**src/rtl/ls_arb_pkg.sv**
```systemverilog
// Shared types and constants for the two-master load/store request arbiter.
package ls_arb_pkg;

  localparam int NUM_MASTERS    = 2;
  localparam int DEF_ADDR_WIDTH = 32;
  localparam int DEF_DATA_WIDTH = 32;

  typedef logic [0:0] master_id_t;

  typedef struct packed {
    logic                      wr;
    logic [DEF_ADDR_WIDTH-1:0] addr;
    logic [DEF_DATA_WIDTH-1:0] wdata;
  } ls_req_t;

  typedef enum logic {
    ARB_OPEN   = 1'b0,
    ARB_LOCKED = 1'b1
  } arb_state_t;

  // Round-robin successor of a master index.
  function automatic master_id_t next_master(master_id_t id);
    return id + 1'b1;
  endfunction

endpackage

```
**src/rtl/ls_req_arbiter_if.sv**
```systemverilog
// Bundle of master-side and subsystem-side handshake signals around the arbiter.
// slave  : the arbiter's view
// master : the environment's view (masters plus load/store subsystem)
interface ls_req_arbiter_if
  import ls_arb_pkg::*;
#(
  parameter int ADDR_WIDTH = DEF_ADDR_WIDTH,
  parameter int DATA_WIDTH = DEF_DATA_WIDTH
);
  logic [NUM_MASTERS-1:0]            m_req_valid;
  logic [NUM_MASTERS-1:0]            m_req_ready;
  logic [NUM_MASTERS-1:0]            m_req_wr;
  logic [NUM_MASTERS*ADDR_WIDTH-1:0] m_req_addr;
  logic [NUM_MASTERS*DATA_WIDTH-1:0] m_req_wdata;
  logic [NUM_MASTERS-1:0]            m_resp_valid;
  logic [NUM_MASTERS-1:0]            m_resp_ready;
  logic [DATA_WIDTH-1:0]             m_resp_rdata;
  logic                              m_resp_error;
  logic                              s_req_valid;
  logic                              s_req_ready;
  logic                              s_req_wr;
  logic [ADDR_WIDTH-1:0]             s_req_addr;
  logic [DATA_WIDTH-1:0]             s_req_wdata;
  logic                              s_resp_valid;
  logic                              s_resp_ready;
  logic [DATA_WIDTH-1:0]             s_resp_rdata;
  logic                              s_resp_error;
  logic                              orphan_err;

  modport slave (
    input  m_req_valid, m_req_wr, m_req_addr, m_req_wdata, m_resp_ready,
    input  s_req_ready, s_resp_valid, s_resp_rdata, s_resp_error,
    output m_req_ready, m_resp_valid, m_resp_rdata, m_resp_error,
    output s_req_valid, s_req_wr, s_req_addr, s_req_wdata, s_resp_ready,
    output orphan_err
  );

  modport master (
    output m_req_valid, m_req_wr, m_req_addr, m_req_wdata, m_resp_ready,
    output s_req_ready, s_resp_valid, s_resp_rdata, s_resp_error,
    input  m_req_ready, m_resp_valid, m_resp_rdata, m_resp_error,
    input  s_req_valid, s_req_wr, s_req_addr, s_req_wdata, s_resp_ready,
    input  orphan_err
  );
endinterface

```
**src/rtl/ls_tag_fifo.sv**
```systemverilog
// Small synchronous FIFO holding the issuing-master tag of each outstanding request.
module ls_tag_fifo #(
  parameter int WIDTH = 1,
  parameter int DEPTH = 4
) (
  input  logic                       clk,
  input  logic                       rst_n,
  input  logic                       push,
  input  logic [WIDTH-1:0]           wdata,
  input  logic                       pop,
  output logic [WIDTH-1:0]           rdata,
  output logic [$clog2(DEPTH):0]     count,
  output logic                       full,
  output logic                       empty
);
  localparam int PTR_W = $clog2(DEPTH);
  localparam int CNT_W = PTR_W + 1;

  logic [WIDTH-1:0] mem_q [DEPTH];
  logic [WIDTH-1:0] mem_d [DEPTH];
  logic [PTR_W-1:0] wr_ptr_q, wr_ptr_d;
  logic [PTR_W-1:0] rd_ptr_q, rd_ptr_d;
  logic [CNT_W-1:0] count_q, count_d;

  // Pointer/count update; pointers wrap naturally since DEPTH is a power of two.
  always_comb begin
    mem_d    = mem_q;
    wr_ptr_d = wr_ptr_q;
    rd_ptr_d = rd_ptr_q;
    count_d  = count_q;
    if (push) begin
      mem_d[wr_ptr_q] = wdata;
      wr_ptr_d        = wr_ptr_q + PTR_W'(1);
    end
    if (pop) begin
      rd_ptr_d = rd_ptr_q + PTR_W'(1);
    end
    if (push && !pop) begin
      count_d = count_q + CNT_W'(1);
    end else if (pop && !push) begin
      count_d = count_q - CNT_W'(1);
    end
  end

  // Storage and pointer registers.
  always_ff @(posedge clk) begin
    if (!rst_n) begin
      mem_q    <= '{default: '0};
      wr_ptr_q <= '0;
      rd_ptr_q <= '0;
      count_q  <= '0;
    end else begin
      mem_q    <= mem_d;
      wr_ptr_q <= wr_ptr_d;
      rd_ptr_q <= rd_ptr_d;
      count_q  <= count_d;
    end
  end

  assign rdata = mem_q[rd_ptr_q];
  assign count = count_q;
  assign full  = (count_q == CNT_W'(DEPTH));
  assign empty = (count_q == '0);

endmodule

```
**src/rtl/ls_req_arbiter.sv**
```systemverilog
// Two-master round-robin arbiter in front of the load/store subsystem.
// Zero added latency on request and response paths; responses are steered
// back using the in-order tag FIFO.
//
// state      | meaning
// ARB_OPEN   | grant chosen round-robin from rr_ptr each cycle
// ARB_LOCKED | a request is stalled downstream; grant held at lock_idx
module ls_req_arbiter
  import ls_arb_pkg::*;
#(
  parameter int ADDR_WIDTH      = DEF_ADDR_WIDTH,
  parameter int DATA_WIDTH      = DEF_DATA_WIDTH,
  parameter int MAX_OUTSTANDING = 4
) (
  input logic             clk,
  input logic             rst_n,
  ls_req_arbiter_if.slave bus
);
  localparam int CNT_W = $clog2(MAX_OUTSTANDING) + 1;

  arb_state_t state_q, state_d;
  master_id_t lock_idx_q, lock_idx_d;
  master_id_t rr_ptr_q, rr_ptr_d;
  logic       orphan_q, orphan_d;

  master_id_t             grant;
  logic                   has_grant;
  logic                   can_issue;
  logic                   req_fire;
  logic                   tag_push;
  logic                   tag_pop;
  master_id_t             head_tag;
  logic [CNT_W-1:0]       tag_count;
  logic                   tag_full;
  logic                   tag_empty;
  logic [NUM_MASTERS-1:0] req_ready;
  logic [NUM_MASTERS-1:0] resp_valid;
  logic                   resp_ready;

  // A pop in the same cycle never makes room for a push.
  assign can_issue = (tag_count < CNT_W'(MAX_OUTSTANDING));

  // Grant selection: held master while locked, else first valid from rr_ptr.
  always_comb begin
    has_grant = 1'b0;
    grant     = rr_ptr_q;
    if (state_q == ARB_LOCKED) begin
      has_grant = 1'b1;
      grant     = lock_idx_q;
    end else if (bus.m_req_valid[rr_ptr_q]) begin
      has_grant = 1'b1;
      grant     = rr_ptr_q;
    end else if (bus.m_req_valid[next_master(rr_ptr_q)]) begin
      has_grant = 1'b1;
      grant     = next_master(rr_ptr_q);
    end
  end

  assign bus.s_req_valid = has_grant & can_issue & bus.m_req_valid[grant];
  assign bus.s_req_wr    = has_grant & bus.m_req_wr[grant];
  assign bus.s_req_addr  = has_grant ? bus.m_req_addr[int'(grant)*ADDR_WIDTH +: ADDR_WIDTH] : '0;
  assign bus.s_req_wdata = has_grant ? bus.m_req_wdata[int'(grant)*DATA_WIDTH +: DATA_WIDTH] : '0;
  assign req_fire        = bus.s_req_valid & bus.s_req_ready;
  assign tag_push        = req_fire & ~tag_full;

  // Per-master accept goes only to the granted master.
  always_comb begin
    req_ready = '0;
    if (has_grant && can_issue && bus.s_req_ready) begin
      req_ready[grant] = 1'b1;
    end
  end
  assign bus.m_req_ready = req_ready;

  // Lock / round-robin next state.
  always_comb begin
    state_d    = state_q;
    lock_idx_d = lock_idx_q;
    rr_ptr_d   = rr_ptr_q;
    if (req_fire) begin
      state_d  = ARB_OPEN;
      rr_ptr_d = next_master(grant);
    end else if (bus.s_req_valid) begin
      state_d    = ARB_LOCKED;
      lock_idx_d = grant;
    end
  end

  // Response steering by head tag; with no tag, accept and flag as orphan.
  always_comb begin
    resp_valid = '0;
    resp_ready = 1'b1;
    tag_pop    = 1'b0;
    orphan_d   = orphan_q;
    if (!tag_empty) begin
      resp_valid[head_tag] = bus.s_resp_valid;
      resp_ready           = bus.m_resp_ready[head_tag];
      tag_pop              = bus.s_resp_valid & bus.m_resp_ready[head_tag];
    end else if (bus.s_resp_valid) begin
      orphan_d = 1'b1;
    end
  end

  assign bus.m_resp_valid = resp_valid;
  assign bus.s_resp_ready = resp_ready;
  assign bus.m_resp_rdata = bus.s_resp_rdata;
  assign bus.m_resp_error = bus.s_resp_error;
  assign bus.orphan_err   = orphan_q;

  // Arbiter state registers.
  always_ff @(posedge clk) begin
    if (!rst_n) begin
      state_q    <= ARB_OPEN;
      lock_idx_q <= '0;
      rr_ptr_q   <= '0;
      orphan_q   <= 1'b0;
    end else begin
      state_q    <= state_d;
      lock_idx_q <= lock_idx_d;
      rr_ptr_q   <= rr_ptr_d;
      orphan_q   <= orphan_d;
    end
  end

  ls_tag_fifo #(
    .WIDTH(1),
    .DEPTH(MAX_OUTSTANDING)
  ) u_tag_fifo (
    .clk  (clk),
    .rst_n(rst_n),
    .push (tag_push),
    .wdata(grant),
    .pop  (tag_pop),
    .rdata(head_tag),
    .count(tag_count),
    .full (tag_full),
    .empty(tag_empty)
  );

endmodule

```
**src/flat_wrapper.sv**
```systemverilog
// flat-port wrapper written by rule: the top's interface ports become plain ports
module ls_req_arbiter_flat import ls_arb_pkg::*;
#(
  parameter int ADDR_WIDTH      = DEF_ADDR_WIDTH,
  parameter int DATA_WIDTH      = DEF_DATA_WIDTH,
  parameter int MAX_OUTSTANDING = 4
)
  (clk, rst_n, bus_m_req_valid, bus_m_req_wr, bus_m_req_addr, bus_m_req_wdata, bus_m_resp_ready, bus_s_req_ready, bus_s_resp_valid, bus_s_resp_rdata, bus_s_resp_error, bus_m_req_ready, bus_m_resp_valid, bus_m_resp_rdata, bus_m_resp_error, bus_s_req_valid, bus_s_req_wr, bus_s_req_addr, bus_s_req_wdata, bus_s_resp_ready, bus_orphan_err);
  ls_req_arbiter_if #(.ADDR_WIDTH(ADDR_WIDTH), .DATA_WIDTH(DATA_WIDTH)) bus_i ();
  input logic clk;
  input logic rst_n;
  input wire logic [$bits(bus_i.m_req_valid)-1:0] bus_m_req_valid;
  input wire logic [$bits(bus_i.m_req_wr)-1:0] bus_m_req_wr;
  input wire logic [$bits(bus_i.m_req_addr)-1:0] bus_m_req_addr;
  input wire logic [$bits(bus_i.m_req_wdata)-1:0] bus_m_req_wdata;
  input wire logic [$bits(bus_i.m_resp_ready)-1:0] bus_m_resp_ready;
  input wire logic [$bits(bus_i.s_req_ready)-1:0] bus_s_req_ready;
  input wire logic [$bits(bus_i.s_resp_valid)-1:0] bus_s_resp_valid;
  input wire logic [$bits(bus_i.s_resp_rdata)-1:0] bus_s_resp_rdata;
  input wire logic [$bits(bus_i.s_resp_error)-1:0] bus_s_resp_error;
  output wire logic [$bits(bus_i.m_req_ready)-1:0] bus_m_req_ready;
  output wire logic [$bits(bus_i.m_resp_valid)-1:0] bus_m_resp_valid;
  output wire logic [$bits(bus_i.m_resp_rdata)-1:0] bus_m_resp_rdata;
  output wire logic [$bits(bus_i.m_resp_error)-1:0] bus_m_resp_error;
  output wire logic [$bits(bus_i.s_req_valid)-1:0] bus_s_req_valid;
  output wire logic [$bits(bus_i.s_req_wr)-1:0] bus_s_req_wr;
  output wire logic [$bits(bus_i.s_req_addr)-1:0] bus_s_req_addr;
  output wire logic [$bits(bus_i.s_req_wdata)-1:0] bus_s_req_wdata;
  output wire logic [$bits(bus_i.s_resp_ready)-1:0] bus_s_resp_ready;
  output wire logic [$bits(bus_i.orphan_err)-1:0] bus_orphan_err;
  assign bus_i.m_req_valid = bus_m_req_valid;
  assign bus_i.m_req_wr = bus_m_req_wr;
  assign bus_i.m_req_addr = bus_m_req_addr;
  assign bus_i.m_req_wdata = bus_m_req_wdata;
  assign bus_i.m_resp_ready = bus_m_resp_ready;
  assign bus_i.s_req_ready = bus_s_req_ready;
  assign bus_i.s_resp_valid = bus_s_resp_valid;
  assign bus_i.s_resp_rdata = bus_s_resp_rdata;
  assign bus_i.s_resp_error = bus_s_resp_error;
  assign bus_m_req_ready = bus_i.m_req_ready;
  assign bus_m_resp_valid = bus_i.m_resp_valid;
  assign bus_m_resp_rdata = bus_i.m_resp_rdata;
  assign bus_m_resp_error = bus_i.m_resp_error;
  assign bus_s_req_valid = bus_i.s_req_valid;
  assign bus_s_req_wr = bus_i.s_req_wr;
  assign bus_s_req_addr = bus_i.s_req_addr;
  assign bus_s_req_wdata = bus_i.s_req_wdata;
  assign bus_s_resp_ready = bus_i.s_resp_ready;
  assign bus_orphan_err = bus_i.orphan_err;
  ls_req_arbiter #(.ADDR_WIDTH(ADDR_WIDTH), .DATA_WIDTH(DATA_WIDTH), .MAX_OUTSTANDING(MAX_OUTSTANDING)) u_core (.clk(clk), .rst_n(rst_n), .bus(bus_i));
endmodule
```
**config.mk**
```make
export PLATFORM = ihp-sg13g2
export DESIGN_NAME = ls_req_arbiter_flat
export DESIGN_NICKNAME = d
export VERILOG_FILES = /design/src/rtl/ls_arb_pkg.sv /design/src/rtl/ls_req_arbiter_if.sv /design/src/rtl/ls_tag_fifo.sv /design/src/rtl/ls_req_arbiter.sv /design/src/flat_wrapper.sv
export SDC_FILE = /design/constraint.sdc
export NUM_CORES = 1
export LEC_CHECK = 0
export BUFFER_PORTS_ARGS = -buffer_cell sg13g2_buf_2
export CORE_ASPECT_RATIO = 1.5
export CORE_MARGIN = 20
export CORE_UTILIZATION = 38
export DETAILED_ROUTE_END_ITERATION = 8
export PLACE_DENSITY = 0.95
export SETUP_SLACK_MARGIN = 0.05
export SLEW_MARGIN = 20
export SYNTH_ARGS = -nofsm -noshare
export SYNTH_HDL_FRONTEND = slang
export SYNTH_HIERARCHICAL = 1
export SYNTH_SLANG_ARGS = --single-unit
```
**constraint.sdc**
```tcl
create_clock -name clk -period 1.8 [get_ports clk]
set_input_delay 0.36 -clock clk [delete_from_list [all_inputs] [get_ports clk]]
set_output_delay 0.36 -clock clk [all_outputs]
set_load 0.02 [all_outputs]
```
==> results.yml, run 1 <==
grt:
  first_global_vias: 3145
  overflow: 0
  grtUsageTotal_pct: 10.2
  grt_pass1_wl_um: 22600
  antenna_found_initial: 0
  grt_max_degree: 9
timing:
  fin_crit_sh_pct: 93.4
  rsz0062_at_grt: "true"
  setup_tns_ns: 0
  period_needed_ns: 1.68
  fmax_mhz: 595
  relSlewSlack_pct: 92.4
  worstMarginPinSlew_ns: 0.192
  fin_hold_ws_ns: 0.298
  finalHoldViolCount: 0
  drv_slew: 0
  finalSetupViolations: 0
  fin_skew_ns: 0.00502
  drv_fanout: 0
clock_network:
  cts_buffer_depth: 2
  cts_made_buffers: 5
  cts_tree: "built"
  root_buffer: "buf_4"
  clk_transition_reported_paths_ns: 0.04
  post-cts-setup-buffers: 0
  cts_hold_buffers: 0
  clkLatencyLatePin_ns: 0.19
  cts-htree-levels: 2
  clock_sinks: 15
drt:
  metal2Wirelength_um: 8560
  vias: 3405
  drtAntennaViolNets: 0
  drc: 0
  route.metal4.wl_um: 1010
  routed.top_layer: "Metal4"
  totalWireLength_um: 15600
  drtIter0Drc: 207
  drtPass1Iterations: 4
  viasPerCell: 5.74
  wl_per_cell_um: 26.3
  dr_wl_metal3_um: 6020
floorplanning:
  core_um2: 10000
  io_pins: 276
  start_util_pct: 39.5
  die_y_um: 165
  die_w_um: 123
  nWellTaps: 0
  die-area_um2: 20400
  num_rows: 32
critical_path:
  cp_cell_sequence: "buf_2 -> nor2_1 -> o21ai_1 -> nand2_1 -> inv_1 -> buf_8 -> buf_2 -> buf_2 -> o21ai_1 -> buf_2"
  required_ns: 1.44
  reg2reg_depth: 6
  cp.arrival_ns: 1.32
  slowest_delay_ns: 0.12
  critPathKind: "in2out"
  slowest_stage: "o21ai_1"
  endpoint_kind: "output pin"
  crit_buf_inv: 6
  critical_path.top_delay_family: "buffers and inverters"
  rrSetupSlack_ns: 0.32
  start_kind: "primary input"
  crit_top_cell: "buf_2"
  critPathMaxFanout: 8
  cp.depth: 10
finish:
  n_antenna_cell: 0
  multi_input_area_um2: 2600
  register_area_um2: 737
  fill_cells: 610
  layout-drive-gt1-share_pct: 41.5
  nets: 765
  syn_to_final_growth_pct: 53.7
synth:
  yosysMostFrequentCell: "o21ai_1"
  synth_cell_types: 27
  synthFlopType: "dfrbpq_1"
  synthCells: 365
  synth_top_area_share_pct: 18.5
  synth.ff_latch_count: 15
  yosys-top-cells-count: "o21ai_1, nand2_1, nand4_1"
  netlist_area_um2: 3960
  synth_top_area_cell: "dfrbpq_1"
  ys_warn_count: 5
  seq_area_frac_synth_pct: 18.5
  synthTopCellsByArea: "dfrbpq_1, nand4_1, o21ai_1, nand2_1, buf_1"
  synth.avg_cell_area_um2: 10.9
pwr:
  ir_drop_v: 0.00523
  p_leak_nw: 283
  power.density_nw_per_um2: 314
  power.total_mw: 1.91
min_path:
  holdPathStages: 2
  hold_path.class: "reg2reg"
job:
  max-cap-violations: 0
status:
  outcome: "completed"
placed_design:
  routabilityCongestion: 0.622
  io_buffers: 209
  hpwlAfterDp_um: 13800
[flip-flops by register name, indices dropped and copies added (netlist names)]
signal,flops
u_core/rr_ptr_q,1
u_core/bus.orphan_err,1
u_core/u_tag_fifo/count,3
u_core/lock_idx_q,1
u_core/u_tag_fifo/wr_ptr_q,2
u_core/state_q,1
u_core/u_tag_fifo/rd_ptr_q,2
u_core/u_tag_fifo/mem_q,4
[path summary, 6_finish.rpt]
kind | from | endpoint
setup / recovery | bus_m_req_valid[1] | bus_s_req_addr[9]
hold / removal | u_core/bus.orphan_err$_SDFFE_PN0P_ | u_core/bus.orphan_err$_SDFFE_PN0P_
setup reg to reg | u_core/u_tag_fifo/rd_ptr_q[0]$_SDFFE_PN0P_ | u_core/u_tag_fifo/count[1]$_SDFFE_PN0P_
hold reg to reg | u_core/bus.orphan_err$_SDFFE_PN0P_ | u_core/bus.orphan_err$_SDFFE_PN0P_
[repair_timing]
| item | 4_1_cts | 5_1_grt |
|---|---|---|
| endpoints found under the setup margin | 1 | 51 |
| pin swaps | 0 | 3 |
| resized for setup | 1 | 21 |
[power by group]
group | switching [mW] | total [mW] | internal, mW
logic | 0.673 | 1.18 | 0.508
registers | 0.0332 | 0.549 | 0.515
clock network | 0.0808 | 0.184 | 0.103
[cells by family after synthesis]
logic type | after synthesis | synth area share (%)
other | 2 | 0.366
XOR/XNOR | 4 | 1.46
AO/OA/AOI/OAI | 81 | 18.7
buffers and inverters | 75 | 15.6
AND/OR/NAND/NOR | 179 | 40.7
multiplexers | 9 | 4.62
flip-flops | 15 | 18.5
[metal layers]
metal   track usage [%]  up-vias
Metal1                -     1720
Metal2             29.3     1509
Metal3             13.4      176
Metal4            0.385        0
Metal5                0        -
[metrics by stage]
stage | setup slack, ns | utilization (%) | instance area [um2] | instances
6_report | 0.119 | 60.7 | 6090 | 593
3_3_place_gp | 0.116 | 59.2 | 5950 | 586
2_1_floorplan | 0.388 | - | 4060 | 378
4_1_cts | 0.0662 | 60.1 | 6030 | 593
3_5_place_dp | 0.0413 | 59.3 | 5950 | 587
5_1_grt | 0.0175 | 60.7 | 6090 | 593
[cells in the final DEF (no fill, tap or decap), drive strengths merged, types with 3 or more instances in the layout]
cell,instances
nor2,12
nor3,4
o21ai,71
nor2b,6
and2,9
nand3b,3
or2,3
inv,7
mux2,8
buf,283
nand2,68
tiehi,15
a21oi,8
dfrbpq,15
nand4,65
nand2b,6
[worst register-to-register path, stage delays in order (launching register included)]
cell and delay, ns:
dfrbpq_1 0.24, mux4_1 0.31, mux2_1 0.17, and2_1 0.18
nor2b_1 0.18, mux2_1 0.13, mux2_1 0.15
[area by class of cell]
class / count / share of cell area [%]
repair buffers: 278 / 41.7
clock inverters: 1 / 0.0893
inverters: 6 / 0.536
tie cells: 15 / 1.79
multi-input cells: 273 / 42.6
flip-flops and latches: 15 / 12.1
clock buffers: 5 / 1.19
(Power assumes the default switching activity.)
==> run 2, diff against run 1 <==
--- a/config.mk
+++ b/config.mk
@@ -11,6 +11,7 @@
 export CORE_UTILIZATION = 38
 export DETAILED_ROUTE_END_ITERATION = 8
 export PLACE_DENSITY = 0.95
+export RECOVER_POWER = 100
 export SETUP_SLACK_MARGIN = 0.05
 export SLEW_MARGIN = 20
 export SYNTH_ARGS = -nofsm -noshare
==> results.yml, run 2 (synthesized netlist as in run 1, its figures left out) <==
timing:
  worstMarginPinSlew_ns: 0.194
  fmax_mhz: 589
  setup_tns_ns: 0
  rsz0062_at_grt: "true"
  fin_hold_ws_ns: 0.304
  fin_crit_sh_pct: 94.4
  relSlewSlack_pct: 92.3
  finalHoldViolCount: 0
  period_needed_ns: 1.70
  drv_slew: 0
  finalWorstSetupSlack_ns: 0.101
  fin_skew_ns: 0.00493
  drv_fanout: 0
  finalSetupViolations: 0
critical_path:
  endpoint_kind: "output pin"
  critPathMaxFanout: 8
  start_kind: "primary input"
  critPathKind: "in2out"
  required_ns: 1.44
  cp.arrival_ns: 1.34
clock_network:
  root_buffer: "buf_4"
  cts_tree: "built"
  cts_buffer_depth: 2
  clock_sinks: 15
  cts_hold_buffers: 0
  clk_transition_reported_paths_ns: 0.04
  cts_made_buffers: 5
  cts-htree-levels: 2
  clkLatencyLatePin_ns: 0.19
finish:
  n_antenna_cell: 0
  largest_reg_flops: 4
  regMostFlops: "u_core/u_tag_fifo/mem_q"
  nets: 765
  layout-drive-gt1-share_pct: 32.5
  final_common_cell: "buf_2"
  layout_common_cells: "buf_2, buf_1, o21ai_1"
  syn_to_final_growth_pct: 51.1
  final_util_pct: 59.6
  fill_cells: 641
drt:
  metal2Wirelength_um: 8540
  viasPerCell: 5.78
  drc: 0
  drtIter0Drc: 237
  drtAntennaViolNets: 0
  route.metal4.wl_um: 941
  totalWireLength_um: 15600
  vias: 3429
  wl_per_cell_um: 26.3
  drtPass1Iterations: 4
  dr_wl_metal3_um: 6100
job:
  max-cap-violations: 0
placed_design:
  io_buffers: 209
  routabilityCongestion: 0.622
  hpwlAfterDp_um: 13800
  pre_cts_ws_ns: 0.0413
floorplanning:
  die_y_um: 165
  die_w_um: 123
  core_um2: 10000
  io_pins: 276
  die-area_um2: 20400
  nWellTaps: 0
  num_rows: 32
  start_util_pct: 39.5
pwr:
  pwr-share-seq_pct: 29.5
  pwr-share-comb_pct: 60.7
  p_int_mw: 1.08
  p_leak_nw: 281
  power.density_nw_per_um2: 311
  switching_share_pct: 42.1
  ir_drop_v: 0.00541
  p_sw_mw: 0.785
  clkPwrFrac_pct: 9.9
min_path:
  hold_path.class: "reg2reg"
grt:
  first_global_vias: 3145
  overflow: 0
  antenna_found_initial: 0
  grt_max_degree: 9
  grt_pass1_wl_um: 22600
  grtUsageTotal_pct: 10.2
status:
  outcome: "completed"
-- run 2: per-layer routing --
| metal | global-route usage [%] | part of all wire [%] | up-vias |
|---|---|---|---|
| Metal5 | 0 | 0 | - |
| Metal4 | 0.385 | 6.0 | 0 |
| Metal3 | 13.4 | 39 | 164 |
| Metal2 | 29.3 | 55 | 1545 |
| Metal1 | - | - | 1720 |
-- run 2: final cells by class --
class | count | area (um2) | area share [%]
Inverter | 6 | 32.7 | 0.545
Tie cell | 15 | 109 | 1.82
Clock inverter | 1 | 5.44 | 0.0909
Timing Repair Buffer | 278 | 2440 | 40.7
Sequential cell | 15 | 737 | 12.3
Clock buffer | 5 | 72.6 | 1.21
Multi-Input combinational cell | 273 | 2600 | 43.3
-- run 2: path summary, 6_finish.rpt --
path | start | endpoint | slack, ns | depth (start not counted)
worst max-delay path | bus_m_req_valid[1] | bus_s_req_addr[9] | 0.10 | 10
worst min-delay path | u_core/bus.orphan_err$_SDFFE_PN0P_ | u_core/bus.orphan_err$_SDFFE_PN0P_ | 0.30 | 2
worst max register to register | u_core/u_tag_fifo/rd_ptr_q[0]$_SDFFE_PN0P_ | u_core/u_tag_fifo/count[1]$_SDFFE_PN0P_ | 0.32 | 6
worst min register to register | u_core/bus.orphan_err$_SDFFE_PN0P_ | u_core/bus.orphan_err$_SDFFE_PN0P_ | 0.30 | 2
-- run 2: timing repair --
action	CTS	global route
hold endpoints to repair	0	0
resized for setup	1	21
setup endpoints to repair	1	51
setup buffers	0	0
pin swaps	0	3
-- run 2: per-stage QoR --
step                area, um2  total power [mW]  cells
CTS                      6030              1.89    593
detailed placement       5950              1.70    587
finish                   5990              1.86    593
global route             5990              1.99    593
floorplan                4060              1.26    378
global placement         5950              1.66    586
-- run 2: power groups by stage --
stage               registers [mW]  logic (mW)  clock network (mW)
floorplan                    0.547       0.718                   0
global placement             0.548        1.12                   0
detailed placement           0.553        1.15                   0
CTS                          0.548        1.16               0.190
global route                 0.553        1.24               0.204
finish                       0.549        1.13               0.184
-- run 2: critical path, stage by stage --
cell and delay (ns):
buf_2 0.10, nor2_1 0.05, o21ai_1 0.11, nand2_1 0.11, inv_1 0.09, buf_8 0.10, buf_2 0.09, buf_2 0.12
o21ai_1 0.08, buf_1 0.12
==> run 3, diff against run 2 <==
--- a/config.mk
+++ b/config.mk
@@ -8,7 +8,7 @@
 export BUFFER_PORTS_ARGS = -buffer_cell sg13g2_buf_2
 export CORE_ASPECT_RATIO = 1.5
 export CORE_MARGIN = 20
-export CORE_UTILIZATION = 38
+export CORE_UTILIZATION = 37
 export DETAILED_ROUTE_END_ITERATION = 8
 export PLACE_DENSITY = 0.95
 export RECOVER_POWER = 100
@@ -16,5 +16,4 @@
 export SLEW_MARGIN = 20
 export SYNTH_ARGS = -nofsm -noshare
 export SYNTH_HDL_FRONTEND = slang
-export SYNTH_HIERARCHICAL = 1
 export SYNTH_SLANG_ARGS = --single-unit
==> results.yml, run 3 <==
status:
  outcome: "completed"
synth:
  synthCells: 355
  ys_warn_count: 1
  yosys-top-cells-count: "nand2_1, a21oi_1, buf_1"
  synth.ff_latch_count: 15
  yosysMostFrequentCell: "nand2_1"
  netlist_area_um2: 3620
  synthFlopType: "dfrbpq_1"
  synth_top_area_share_pct: 27.1
  synth.avg_cell_area_um2: 10.2
  synthTopCellsByArea: "nand2_1, dfrbpq_1, a21oi_1, buf_1, mux2_1"
  synth_cell_types: 29
  seq_area_frac_synth_pct: 20.3
  synth_top_area_cell: "nand2_1"
timing:
  finalSetupViolations: 0
  rsz0062_at_grt: "true"
  period_needed_ns: 1.68
  drv_slew: 0
  finalHoldViolCount: 0
  fin_skew_ns: 0.00235
  worstMarginPinSlew_ns: 0.387
  setup_tns_ns: 0
  drv_fanout: 0
  relSlewSlack_pct: 84.6
  fin_crit_sh_pct: 93.2
  fmax_mhz: 596
finish:
  layout_common_cells: "buf_2, nand2_1, buf_1"
  fill_cells: 557
  final_common_cell: "buf_2"
  regMostFlops: "u_core.u_tag_fifo.mem_q"
  nets: 751
  syn_to_final_growth_pct: 57.2
  layout-drive-gt1-share_pct: 34.0
  n_antenna_cell: 0
  largest_reg_flops: 4
floorplanning:
  nWellTaps: 0
  die_y_um: 161
  num_rows: 31
  start_util_pct: 38.6
  io_pins: 276
  die-area_um2: 19500
  die_w_um: 121
  core_um2: 9390
critical_path:
  critPathMaxFanout: 8
  endpoint_kind: "output pin"
  timing.rr.end: "u_core.u_tag_fifo.mem_q[2]$_SDFFE_PN0P_"
  cp.arrival_ns: 1.32
  start_kind: "primary input"
  required_ns: 1.44
  rrSetupSlack_ns: 0.45
  r2r_start: "u_core.lock_idx_q$_SDFFE_PN0P_"
  reg2reg_depth: 6
  critPathKind: "in2out"
placed_design:
  routabilityCongestion: 0.546
  hpwlAfterDp_um: 12700
  io_buffers: 209
grt:
  grt_pass1_wl_um: 19900
  grtUsageTotal_pct: 9.26
  grt_max_degree: 9
  overflow: 0
  first_global_vias: 2818
  antenna_found_initial: 0
min_path:
  min_from: "u_core.bus.orphan_err$_SDFFE_PN0P_"
  hold_path_end: "u_core.bus.orphan_err$_SDFFE_PN0P_"
  hold_path.class: "reg2reg"
  holdPathStages: 2
clock_network:
  cts-htree-levels: 2
  clkLatencyLatePin_ns: 0.18
  cts_hold_buffers: 0
  cts_tree: "built"
  cts_buffer_depth: 2
  root_buffer: "buf_4"
  cts_made_buffers: 5
  clock_sinks: 15
  clk_transition_reported_paths_ns: 0.03
drt:
  drtIter0Drc: 128
  drtPass1Iterations: 4
  viasPerCell: 5.25
  drtAntennaViolNets: 0
  wl_per_cell_um: 24.8
  vias: 3040
  totalWireLength_um: 14400
  drc: 0
pwr:
  p_leak_nw: 267
  power.total_mw: 1.48
  ir_drop_v: 0.00514
  power.density_nw_per_um2: 260
job:
  max-cap-violations: 0
## run 3: changes by cell type after synthesis, moves of 4 or more
cell	previous run	this run
nand4_1	65	1
nor4_1	0	6
nand2b_1	6	2
nand2_1	68	135
o21ai_1	71	7
buf_2	7	3
a21oi_1	8	71
## run 3: area by class of cell
cell class              instances  area (um2)  area share, %
clock inverters                 1        5.44         0.0956
multi-input cells             274        2420           42.5
repair buffers                263        2320           40.7
clock buffers                   5        72.6           1.27
inverters                       6        32.7          0.574
flip-flops and latches         15         737           12.9
tie cells                      15         109           1.91
## run 3: power by group
| part | switching, mW | internal [mW] |
|---|---|---|
| Sequential | 0.0240 | 0.498 |
| Combinational | 0.444 | 0.333 |
| Clock | 0.0786 | 0.103 |
| Total | 0.547 | 0.934 |
## run 3: kinds of logic after synthesis
logic type | after synthesis | synth area share (%)
buffers and inverters | 65 | 13.3
XOR/XNOR | 3 | 1.20
flip-flops | 15 | 20.3
other | 1 | 0.200
multiplexers | 9 | 5.06
AO/OA/AOI/OAI | 80 | 20.3
AND/OR/NAND/NOR | 182 | 39.6
## run 3: worst max path at each step
stage / cells after the start / startpoint / slack (ns) / end
floorplan: 8 / bus_m_req_valid[0] / 0.28 / bus_s_req_addr[0]
global placement: 9 / bus_m_req_valid[0] / 0.08 / bus_s_req_addr[0]
detailed placement: 9 / bus_m_req_valid[0] / 0.06 / bus_s_req_wdata[18]
CTS: 9 / bus_m_req_valid[0] / 0.06 / bus_s_req_addr[0]
global route: 9 / u_core.rr_ptr_q$_SDFFE_PN0P_ / 0.01 / bus_s_req_wdata[13]
finish: 10 / bus_m_req_valid[0] / 0.12 / bus_s_req_wdata[29]
## run 3: repair_timing
action / 4_1_cts / 5_1_grt
resized for setup: 0 / 33
endpoints found under the setup margin: 0 / 54
setup buffers: 0 / 2
## run 3: per-stage QoR
step	setup slack (ns)	cell area, um2	instances	util [%]	hold slack [ns]
final	0.123	5690	579	60.6	0.297
after global routing	0.0107	5690	579	60.6	0.312
after CTS	0.0575	5660	577	60.2	0.297
after detailed placement	0.0633	5580	571	59.4	0.288
after global placement	0.0803	5580	571	59.4	0.270
after floorplan	0.284	3720	369	-	0.283
## run 3: worst max-delay path: stages
cell and delay, ns:
buf_2 0.08, nor2b_1 0.06, o21ai_1 0.08, o21ai_1 0.16, buf_1 0.12, buf_8 0.10, buf_2 0.09, nand2_1 0.06
a21oi_1 0.08, buf_1 0.14
## run 3: metal layers
metal   vias up  GRT usage [%]  wire length [um]
Metal1     1574              -                 -
Metal2     1394           23.4              7600
Metal3       72           14.1              6350
Metal4        0          0.529               421
Metal5        -              0                 0
